==> src/rtl/spi_clk_scheduler.sv <==
// spi_clk_scheduler: round-robin owner of one shared clock_divider.
// Define SPI_CLK_SCHED_DIV_CHECK_EN to reject zero or odd divisors.
module spi_clk_scheduler #(
    parameter int N_REQ = 2
) (
    input  logic               i_clk,
    input  logic               i_rst_n,
    input  logic [N_REQ-1:0]   i_req,
    input  logic [N_REQ*8-1:0] i_div,
    output logic [N_REQ-1:0]   o_grant,
    output logic [N_REQ-1:0]   o_done,
    output logic [N_REQ-1:0]   o_err,
    output logic               o_busy,
    output logic [8:0]         o_div_config,
    output logic               o_div_start_n,
    input  logic               i_div_ready
);

    localparam int IW = (N_REQ > 1) ? $clog2(N_REQ) : 1;

    typedef enum logic [2:0] {
        IDLE,
        CHECK,
        CONFIG,
        START,
        WAIT_BUSY,
        WAIT_DONE,
        DONE
`ifdef SPI_CLK_SCHED_DIV_CHECK_EN
        , ERR
`endif
    } state_t;

    state_t          state_q;
    logic [IW-1:0]   win_q;
    logic [IW-1:0]   last_q;
    logic [7:0]      div_q;
    logic [N_REQ-1:0] grant_q;
    logic [N_REQ-1:0] done_q;
    logic            busy_q;
    logic [8:0]      cfg_q;
    logic            start_n_q;

    logic [IW-1:0]   win_d;
    logic [IW-1:0]   idx;
    logic            found_d;
    logic [N_REQ-1:0] win_oh;
    logic [7:0]      div_a [N_REQ];

    for (genvar k = 0; k < N_REQ; k++) begin : g_div
        assign div_a[k] = i_div[8*k +: 8];
    end

    // First asserted request strictly after the last owner, wrapping.
    always_comb begin
        found_d = 1'b0;
        win_d   = '0;
        idx     = '0;
        for (int i = 1; i <= N_REQ; i++) begin
            idx = IW'((int'(last_q) + i) % N_REQ);
            if (!found_d && i_req[idx]) begin
                found_d = 1'b1;
                win_d   = idx;
            end
        end
    end

    assign win_oh = N_REQ'(1) << win_q;

`ifdef SPI_CLK_SCHED_DIV_CHECK_EN
    logic [N_REQ-1:0] err_q;
    assign o_err = err_q;
`else
    assign o_err = '0;
`endif

    always_ff @(posedge i_clk) begin
        if (!i_rst_n) begin
            state_q   <= IDLE;
            win_q     <= '0;
            last_q    <= IW'(N_REQ - 1);
            div_q     <= '0;
            grant_q   <= '0;
            done_q    <= '0;
            busy_q    <= 1'b0;
            cfg_q     <= '0;
            start_n_q <= 1'b1;
`ifdef SPI_CLK_SCHED_DIV_CHECK_EN
            err_q     <= '0;
`endif
        end else begin
            done_q    <= '0;
            cfg_q     <= '0;
            start_n_q <= 1'b1;
`ifdef SPI_CLK_SCHED_DIV_CHECK_EN
            err_q     <= '0;
`endif
            unique case (state_q)
                IDLE: begin
                    if (found_d && i_div_ready) begin
                        win_q   <= win_d;
                        div_q   <= div_a[win_d];
                        busy_q  <= 1'b1;
                        state_q <= CHECK;
                    end
                end
                CHECK: begin
`ifdef SPI_CLK_SCHED_DIV_CHECK_EN
                    if (div_q == 8'd0 || div_q[0]) begin
                        err_q   <= win_oh;
                        state_q <= ERR;
                    end else begin
                        grant_q <= win_oh;
                        cfg_q   <= {div_q, 1'b1};
                        state_q <= CONFIG;
                    end
`else
                    grant_q <= win_oh;
                    cfg_q   <= {div_q, 1'b1};
                    state_q <= CONFIG;
`endif
                end
                CONFIG: begin
                    start_n_q <= 1'b0;
                    state_q   <= START;
                end
                START: state_q <= WAIT_BUSY;
                WAIT_BUSY: begin
                    if (!i_div_ready) state_q <= WAIT_DONE;
                end
                WAIT_DONE: begin
                    if (i_div_ready) begin
                        done_q  <= win_oh;
                        state_q <= DONE;
                    end
                end
                DONE: begin
                    grant_q <= '0;
                    busy_q  <= 1'b0;
                    last_q  <= win_q;
                    state_q <= IDLE;
                end
`ifdef SPI_CLK_SCHED_DIV_CHECK_EN
                ERR: begin
                    busy_q  <= 1'b0;
                    last_q  <= win_q;
                    state_q <= IDLE;
                end
`endif
                default: state_q <= IDLE;
            endcase
        end
    end

    assign o_grant       = grant_q;
    assign o_done        = done_q;
    assign o_busy        = busy_q;
    assign o_div_config  = cfg_q;
    assign o_div_start_n = start_n_q;

endmodule

==> config.mk <==
export PLATFORM = asap7
export DESIGN_NAME = spi_clk_scheduler
export DESIGN_NICKNAME = d
export VERILOG_FILES = /design/src/rtl/spi_clk_scheduler.sv
export SDC_FILE = /design/constraint.sdc
export NUM_CORES = 1
export LEC_CHECK = 0
export ABC_CLOCK_PERIOD_IN_PS = 158
export BUFFER_PORTS_ARGS = -buffer_cell BUFx2_ASAP7_75t_R
export CAP_MARGIN = 20
export CORE_ASPECT_RATIO = 0.8
export CORE_MARGIN = 2
export CORE_UTILIZATION = 46
export CORNER = BC
export CTS_BUF_LIST = BUFx2_ASAP7_75t_R BUFx4_ASAP7_75t_R BUFx8_ASAP7_75t_R
export DETAILED_ROUTE_END_ITERATION = 7
export GPL_TIMING_DRIVEN = 1
export PLACE_DENSITY = 0.75
export SLEW_MARGIN = 5
export SYNTH_ARGS = -nofsm -noshare
export SYNTH_HDL_FRONTEND = slang
export SYNTH_SLANG_ARGS = --single-unit
==> constraint.sdc <==
# times in ps, capacitances in fF
create_clock -name i_clk -period 158 [get_ports i_clk]
set_clock_uncertainty 5 [all_clocks]
set_input_delay 31.6 -clock i_clk [delete_from_list [all_inputs] [get_ports i_clk]]
set_output_delay 31.6 -clock i_clk [all_outputs]
set_load 5 [all_outputs]
==> qor.csv, run 1 <==
metric,value,unit
die_x,10.9,um
nFillCells,201,
dp_hpwl,279,um
die_area,103,um2
seqPwrFrac,0.552,
p_sw_frac,0.293,
startpoint,state_q[2],
initial_utilization,0.500,
synth_cell_types,22,
drv_slew,0,
path_clk_slew,35,ps
core,34.9,um2
cts_tree,done,
diodes,0,
cp_num_buf_inv,2,
area_growth,25.8,%
drt-initial-drc-count,44,
fin_ws,-0.953,ps
wire_per_inst,1.57,um
power.density,25500,mW/mm2
setup-violations-final,1,
synth_warnings,1,
crit_fanout,8,
ctsHoldBuffers,0,
clock_latency,38,ps
fin_crit,159,ps
seq_area,8.19,um2
whs,16.4,ps
r2r-start,state_q[2],
drv_cap,0,
htree_levels,1,
overflow,0,
drcViolationCount,0,
worstMarginPinSlew,45.3,ps
period_share,1.01,
total_power,0.560,mW
peakVddDrop,7.66,mV
yosysSeqAreaShare,0.468,
relSlewSlack,0.858,
synthCells,134,
pwr-share-comb,0.246,
hold_path.class,primary input to flop,
cts.sinks,28,
critical-path-top-delay-family,flip-flops,
drive_above_1_share,0.492,
synth_top_flop_cell,DFFHQNx1,
outcome,"complete, but fails checks",
clock_power_share,0.202,
p_leak,13.7,nW
syn_area,17.4,um2
p_int,0.396,mW
critPathMaxStageDelay,54,ps
cts_buffer_depth,2,
grt_max_degree,18,
dr.pass1.iters,2,
vias,1238,
via_per_inst,5.65,
violations,setup timing,
rows,19,
crit_slowest_cell,DFFHQNx2,
arrival,195,ps
cp.required,195,ps
path_cells,INVx6 > OR4x1 > BUFx3 > AO21x1 > OA211x2,
grt_pass1_vias,1195,
reg2reg_slack,-1,ps
rsz0062_at_grt,yes,
finalHoldViolations,0,
synth_top_area_share,0.468,
criticalPathCategory,flop to flop,
endpoint_kind,flop,
fin_nets,203,
synth.area.top_cells,"DFFHQNx1 (47%), OA211x2 (7.4%), AO21x1 (6.0%)",
fin_area,21.9,um2
crit_cells,5,
post-synth-top-area-cell,DFFHQNx1,
avgSynthCellArea,0.130,um2
postCtsSetupBuffers,0,
die_height,9.51,um
cts_root_buffer,BUFx2,
synth.most_common_cell,DFFHQNx1,
top_level_ports,38,
p_sw,0.164,mW
multiInputGateArea,7.29,um2
track_usage,0.0402,
wirelength,344,um
r2r_end,div_q[2],
async_reset_ff_frac,0,
fmax,6290,MHz
placed_area,21.5,um2
timing.critical_path.to,div_q[2],
grt_pass1_wl,549,um
cts_inserted_buffers,3,
worstSetupStartpointType,flop,
ys_ff_latch,28,
synth.top_cells.by_count,"DFFHQNx1 (28), INVx1 (20), AO21x1 (12)",
ant_nets,0,
portBuffers,35,
reg2reg_depth,5,
routabilityCongestion,0.481,
[worst min-delay path by stage]
stage | start | endpoint | slack (ps) | cells past startpoint
after global routing | i_div_ready | o_done[0] | 15 | 3
final | i_div_ready | o_done[1] | 16 | 3
after CTS | i_div_ready | o_done[0] | 16 | 3
after detailed placement | div_q[4] | o_div_config[5] | 33 | 1
after global placement | div_q[7] | o_div_config[8] | 33 | 1
after floorplan | i_div_ready | o_done[1] | 31 | 1
[sequential cells by signal, summed over array words and instances (netlist names)]
signal         cells
win_q              1
last_q             1
div_q              8
state_q            3
o_div_config       9
o_busy             1
o_grant            2
o_div_start_n      1
o_done             2
[cell families (layout without fill, tap and decap cells)]
| family | after synthesis | in the layout | synth area share |
|---|---|---|---|
| AND/OR/NAND/NOR | 41 | 41 | 0.213 |
| AO/OA/AOI/OAI | 34 | 34 | 0.205 |
| other | 1 | 2 | 0.00251 |
| flip-flops | 28 | 28 | 0.468 |
| buffers and inverters | 30 | 76 | 0.111 |
[through the flow]
stage / setup TNS, ps / setup slack, ps / instances / util
6_report: -0.953 / -0.953 / 219 / 0.629
5_1_grt: -14.9 / -3.19 / 219 / 0.629
4_1_cts: 0 / 0.844 / 218 / 0.626
3_5_place_dp: -32.9 / -5.45 / 214 / 0.617
3_3_place_gp: -22.2 / -3.58 / 214 / 0.617
2_1_floorplan: -57.1 / -6.66 / 135 / -
[power by group through the flow]
| stage | sequential (mW) | clock (mW) | combinational, mW |
|---|---|---|---|
| CTS | 0.309 | 0.114 | 0.136 |
| detailed placement | 0.319 | 0 | 0.136 |
| global route | 0.310 | 0.119 | 0.144 |
| global placement | 0.319 | 0 | 0.134 |
| finish | 0.309 | 0.113 | 0.138 |
| floorplan | 0.319 | 0 | 0.103 |
[worst reg2reg max path: stages (launching register included)]
cell	delay [ps]
DFFHQNx2	54
INVx6	7
OR4x1	32
BUFx3	24
AO21x1	19
OA211x2	21
[per-layer routing]
layer  GRT usage  vias to the layer above  wire length [um]
M7             0                        -                 0
M5        0.0143                        0                24
M4        0.0261                       23                35
M6             0                        0                 0
M2        0.0834                      616               135
M3        0.0733                       73               149
M1             -                      526                 -
[repair_timing]
item                       4_1_cts  5_1_grt
setup endpoints to repair        3        3
pin swaps                        0        2
gates cloned                     0        1
resized for setup                1        1
[placed cells by master, fill, tap and decap left out, drive strengths merged, types with 3 or more instances in the layout]
cell    netlist  routed
AND2         11      11
AND3          4       4
AO21         12      12
BUF           6      51
DFFHQN       28      28
INV          24      25
NAND2        11      11
NOR2          8       8
OA21          7       7
OA211        11      11
OAI21         3       3
[area by class of cell]
type / instances / area share
Inverter: 24 / 0.0532
Clock buffer: 3 / 0.00997
Tap cell: 38 / 0.0505
Timing Repair Buffer: 48 / 0.173
Tie cell: 2 / 0.00399
Multi-Input combinational cell: 75 / 0.332
Sequential cell: 28 / 0.373
Clock inverter: 1 / 0.00332
(Power assumes the default switching activity.)
==> run 2, diff against run 1 <==
ABC_AREA = 1   (was not set)
PLACE_DENSITY = 0.74   (was 0.75)
==> run 2 against run 1 <==
  * The run now ends clean
  * Final cell count up 19%
  * Final area up 14%
  * Area after synthesis up 18%
  * Worst hold slack worse by 2.1 ps
  * Global-route usage down 0.69 points
  * Wire length down 7.3%
  * Clock power about the same
  * Synthesized cell count up 28%
  * Critical path type unchanged
  * Register-to-register slack better by 9 ps
  * First-iteration DRC count down 86%
  * Via count up 4.3%
  * Critical path depth unchanged
==> qor.csv, run 2 <==
metric,value,unit
rows,21,
routabilityCongestion,0.510,
path_clk_slew,34,ps
fmax,6650,MHz
cts_buffer_depth,2,
cts_root_buffer,BUFx2,
period_share,0.952,
fin_crit,150,ps
arrival,174,ps
async_reset_ff_frac,0,
power.density,24600,mW/mm2
grt_pass1_vias,1157,
finalHoldViolations,0,
criticalPathCategory,flop to flop,
drive_above_1_share,0.303,
worstMarginPinSlew,87.1,ps
yosysSeqAreaShare,0.398,
drt-initial-drc-count,6,
top_level_ports,38,
dp_hpwl,282,um
setup-violations-final,0,
path_cells,BUFx3 > INVx1 > AND3x1 > BUFx3 > AND3x1,
avgSynthCellArea,0.119,um2
fin_ws,7.65,ps
peakVddDrop,7.40,mV
ant_nets,0,
synth_warnings,1,
holdPathEnd,div_q[7],
total_power,0.615,mW
portBuffers,35,
htree_levels,1,
syn_area,20.5,um2
die_x,11.5,um
fin_area,25.0,um2
post-synth-top-area-cell,DFFHQNx1,
die_area,114,um2
crit_slowest_cell,DFFHQNx1,
diodes,0,
synth_top_flop_cell,DFFHQNx1,
nFillCells,263,
final_cell_mix,"INVx1 (45), BUFx2 (38), DFFHQNx1 (27)",
ctsHoldBuffers,0,
startpoint,state_q[0],
synth.top_cells.by_count,"INVx1 (45), DFFHQNx1 (28), NOR2x1 (22), AND3x1 (11), AOI21x1 (11)",
hold_path.class,primary input to flop,
core,41.9,um2
rsz0062_at_grt,no,
largest_reg_flops,9,
cts_tree,done,
reg2reg_depth,5,
utilization,0.596,
r2r-start,state_q[0],
fin_nets,240,
drv_slew,0,
cts.sinks,28,
dp_slack,-0.341,ps
area_growth,21.8,%
endpoint_kind,flop,
final_cells,260,
relSlewSlack,0.728,
dp.cells,254,
whs,14.4,ps
synth_cell_types,24,
drv_cap,0,
dr.pass1.iters,2,
cp.required,182,ps
ys_ff_latch,28,
critPathMaxStageDelay,44,ps
die_height,9.97,um
via_per_inst,4.97,
crit_fanout,9,
synthCells,172,
overflow,0,
clock_latency,38,ps
worstSetupStartpointType,flop,
worstHoldPathCells,5,
outcome,completed,
synth.area.top_cells,"DFFHQNx1 (40%), INVx1 (9.6%), NOR2x1 (9.4%)",
vias,1291,
initial_utilization,0.489,
grt_pass1_wl,509,um
grt_max_degree,17,
reg2reg_slack,8,ps
synth_top_area_share,0.398,
cts_inserted_buffers,3,
tns,0,ps
track_usage,0.0333,
wire_per_inst,1.23,um
p_leak,14.0,nW
drcViolationCount,0,
min_from,i_div[7],
mostFrequentLayoutCell,INVx1,
placed_area,24.5,um2
synth.most_common_cell,INVx1,
wirelength,319,um
r2r_end,o_div_config[8],
## run 2: cell count changes after synthesis, sizes merged, moves of 2 or more
| cell | previous run | this run |
|---|---|---|
| NOR3 | 0 | 8 |
| NOR2 | 8 | 25 |
| AND2 | 11 | 3 |
| OA211 | 11 | 0 |
| INV | 24 | 47 |
| AND3 | 4 | 11 |
| OA21 | 7 | 3 |
| AOI21 | 0 | 11 |
| AND4 | 2 | 0 |
| NAND2 | 11 | 7 |
| NAND3 | 0 | 2 |
## run 2: critical path, delay by kind of cell (launching register included)
family / cells / cell delay, ps
flip-flops: 1 / 44
AND/OR/NAND/NOR: 2 / 43
buffers and inverters: 3 / 47
## run 2: kinds of logic (layout without fill, tap and decap cells)
| logic type | after synthesis | in the layout | synth area share |
|---|---|---|---|
| AO/OA/AOI/OAI | 29 | 29 | 0.148 |
| buffers and inverters | 54 | 99 | 0.146 |
| flip-flops | 28 | 28 | 0.398 |
| other | 1 | 2 | 0.00213 |
| AND/OR/NAND/NOR | 60 | 60 | 0.306 |
## run 2: metal layers
layer | vias to the layer above | routed length [um] | GRT usage
M2 | 601 | 151 | 0.0797
M1 | 609 | - | -
M6 | 0 | 0 | 0
M3 | 67 | 116 | 0.0512
M5 | 0 | 15 | 0.0163
M4 | 14 | 36 | 0.0178
M7 | - | 0 | 0
## run 2: worst max path at each step
stage,end,cells after the start
after floorplan,o_busy,6
after detailed placement,div_q[7],6
after global routing,o_div_config[3],5
final,o_div_config[8],5
after global placement,div_q[6],6
after CTS,div_q[7],6
## run 2: cell type report
cell class,count,area [um2],area share
Multi-Input combinational cell,89,9.32,0.373
Inverter,47,2.10,0.0840
Clock buffer,3,0.219,0.00875
Tie cell,2,0.0875,0.00350
Timing Repair Buffer,48,3.81,0.152
Sequential cell,28,8.18,0.327
Tap cell,42,1.22,0.0490
Clock inverter,1,0.0729,0.00292
## run 2: timing repair
item,4_1_cts,5_1_grt
endpoints found under the hold margin,0,0
endpoints found under the setup margin,4,5
cloned,0,0
setup buffers,1,1
resized for setup,0,0
## run 2: power by group
part	internal [mW]	switching [mW]	total, mW
logic	0.0810	0.110	0.191
registers	0.301	0.0132	0.315
clock network	0.0300	0.0795	0.110
total	0.412	0.203	0.615
==> run 3, diff against run 2 <==
PLACE_DENSITY = 0.82   (was 0.74)
==> run 3 against run 2 <==
  * Register-to-register slack about the same
  * Die area unchanged
  * Sequential power about the same
  * Critical path depth unchanged
  * Sequential share of layout area down 0.25 points
  * Clock power up 20%
  * Via count down 0.70%
  * Core utilization up 0.45 points
  * Flip-flop and latch count unchanged
  * Global-route usage up 0.22 points
  * Non-clock buffer count up 1
==> qor.csv, run 3 (synthesis results as in run 2) <==
metric,value,unit
largest_reg_flops,9,
fin_nets,241,
path_clk_slew,34,ps
overflow,0,
wire_per_inst,1.26,um
seq_area,8.18,um2
setup-violations-final,0,
clock_latency,38,ps
worstMarginPinSlew,86.5,ps
top_level_ports,38,
dr.pass1.iters,2,
tns,0,ps
placed_area,24.7,um2
drcViolationCount,0,
cts.sinks,28,
rows,21,
cts_buffer_depth,2,
final_cell_mix,"INVx1 (45), BUFx2 (39), DFFHQNx1 (27)",
htree_levels,1,
wirelength,330,um
initial_utilization,0.489,
postCtsSetupBuffers,0,
criticalPathCategory,flop to flop,
multiInputGateArea,9.33,um2
grt_max_degree,16,
cts_resized,0,
fin_ws,7.68,ps
die_height,9.97,um
vias,1282,
ctsHoldBuffers,0,
outcome,completed,
wl_m4,34,um
grt_pass1_vias,1177,
dp_slack,7.95,ps
cts_inserted_buffers,3,
period_share,0.951,
crit_slowest_cell,DFFHQNx1,
drt-initial-drc-count,20,
worstSetupStartpointType,flop,
p_leak,14.1,nW
drive_above_1_share,0.311,
rsz0062_at_grt,no,
endpoint_kind,flop,
wl_m3,118,um
mostFrequentLayoutCell,INVx1,
dp_hpwl,288,um
crit_fanout,5,
power.density,25400,mW/mm2
hold_path.class,primary input to flop,
die_area,114,um2
drv_cap,0,
fin_crit,150,ps
critical-path-top-delay-family,buffers and inverters,
track_usage,0.0355,
critPathMaxStageDelay,45,ps
diodes,0,
path_cells,BUFx3 > INVx1 > AND3x2 > BUFx2 > AND3x1,
die_x,11.5,um
nFillCells,258,
relSlewSlack,0.730,
portBuffers,35,
finalHoldViolations,0,
drv_slew,0,
fmax,6650,MHz
cts_tree,done,
grt_pass1_wl,542,um
peakVddDrop,6.55,mV
arrival,174,ps
routabilityCongestion,0.499,
fin_area,25.2,um2
cp_num_buf_inv,3,
cp.required,182,ps
area_growth,22.7,%
via_per_inst,4.91,
m2_length,164,um
cts_root_buffer,BUFx2,
ant_nets,0,
core,41.9,um2
## run 3: changes by cell type in the layout (fill, tap and decap cells not counted), sizes merged
cell,delta
BUF,+2
INV,-1
## run 3: metal layers
metal  part of all wire  track usage
M2                 0.50       0.0875
M7                    0            0
M6                    0            0
M3                 0.36       0.0525
M4                 0.10       0.0195
M5                0.036       0.0163
## run 3: cell type report
cell class | instances | share of cell area
multi-input combinational | 89 | 0.370
sequential | 28 | 0.325
timing repair buffer | 49 | 0.154
inverter | 47 | 0.0833
tap | 42 | 0.0486
clock buffer | 4 | 0.0156
tie | 2 | 0.00347
## run 3: path summary, 6_finish.rpt
kind                            startpoint              end  slack, ps  depth (start not counted)
worst min-delay path              i_div[3]         div_q[3]         14                          5
worst min register to register    div_q[5]  o_div_config[6]         38                          2
worst max-delay path            state_q[0]  o_div_config[1]          8                          5
worst max register to register  state_q[0]  o_div_config[1]          8                          5
## run 3: worst min-delay path: stages
cell and delay, ps:
BUFx2 10, INVx1 5, AOI21x1 6, NOR3x1 9, NOR2x1 8
## run 3: report_power, final
| group | switching [mW] | internal (mW) |
|---|---|---|
| clock | 0.0777 | 0.0547 |
| sequential | 0.0129 | 0.301 |
| combinational | 0.111 | 0.0827 |
## run 3: through the flow
step | utilization | hold slack, ps | total power [mW] | instances
floorplan | - | 31.9 | 0.474 | 173
global placement | 0.589 | 36.9 | 0.516 | 256
detailed placement | 0.589 | 37.1 | 0.517 | 256
CTS | 0.599 | 14.2 | 0.641 | 260
global route | 0.601 | 13.7 | 0.660 | 261
finish | 0.601 | 14.0 | 0.641 | 261
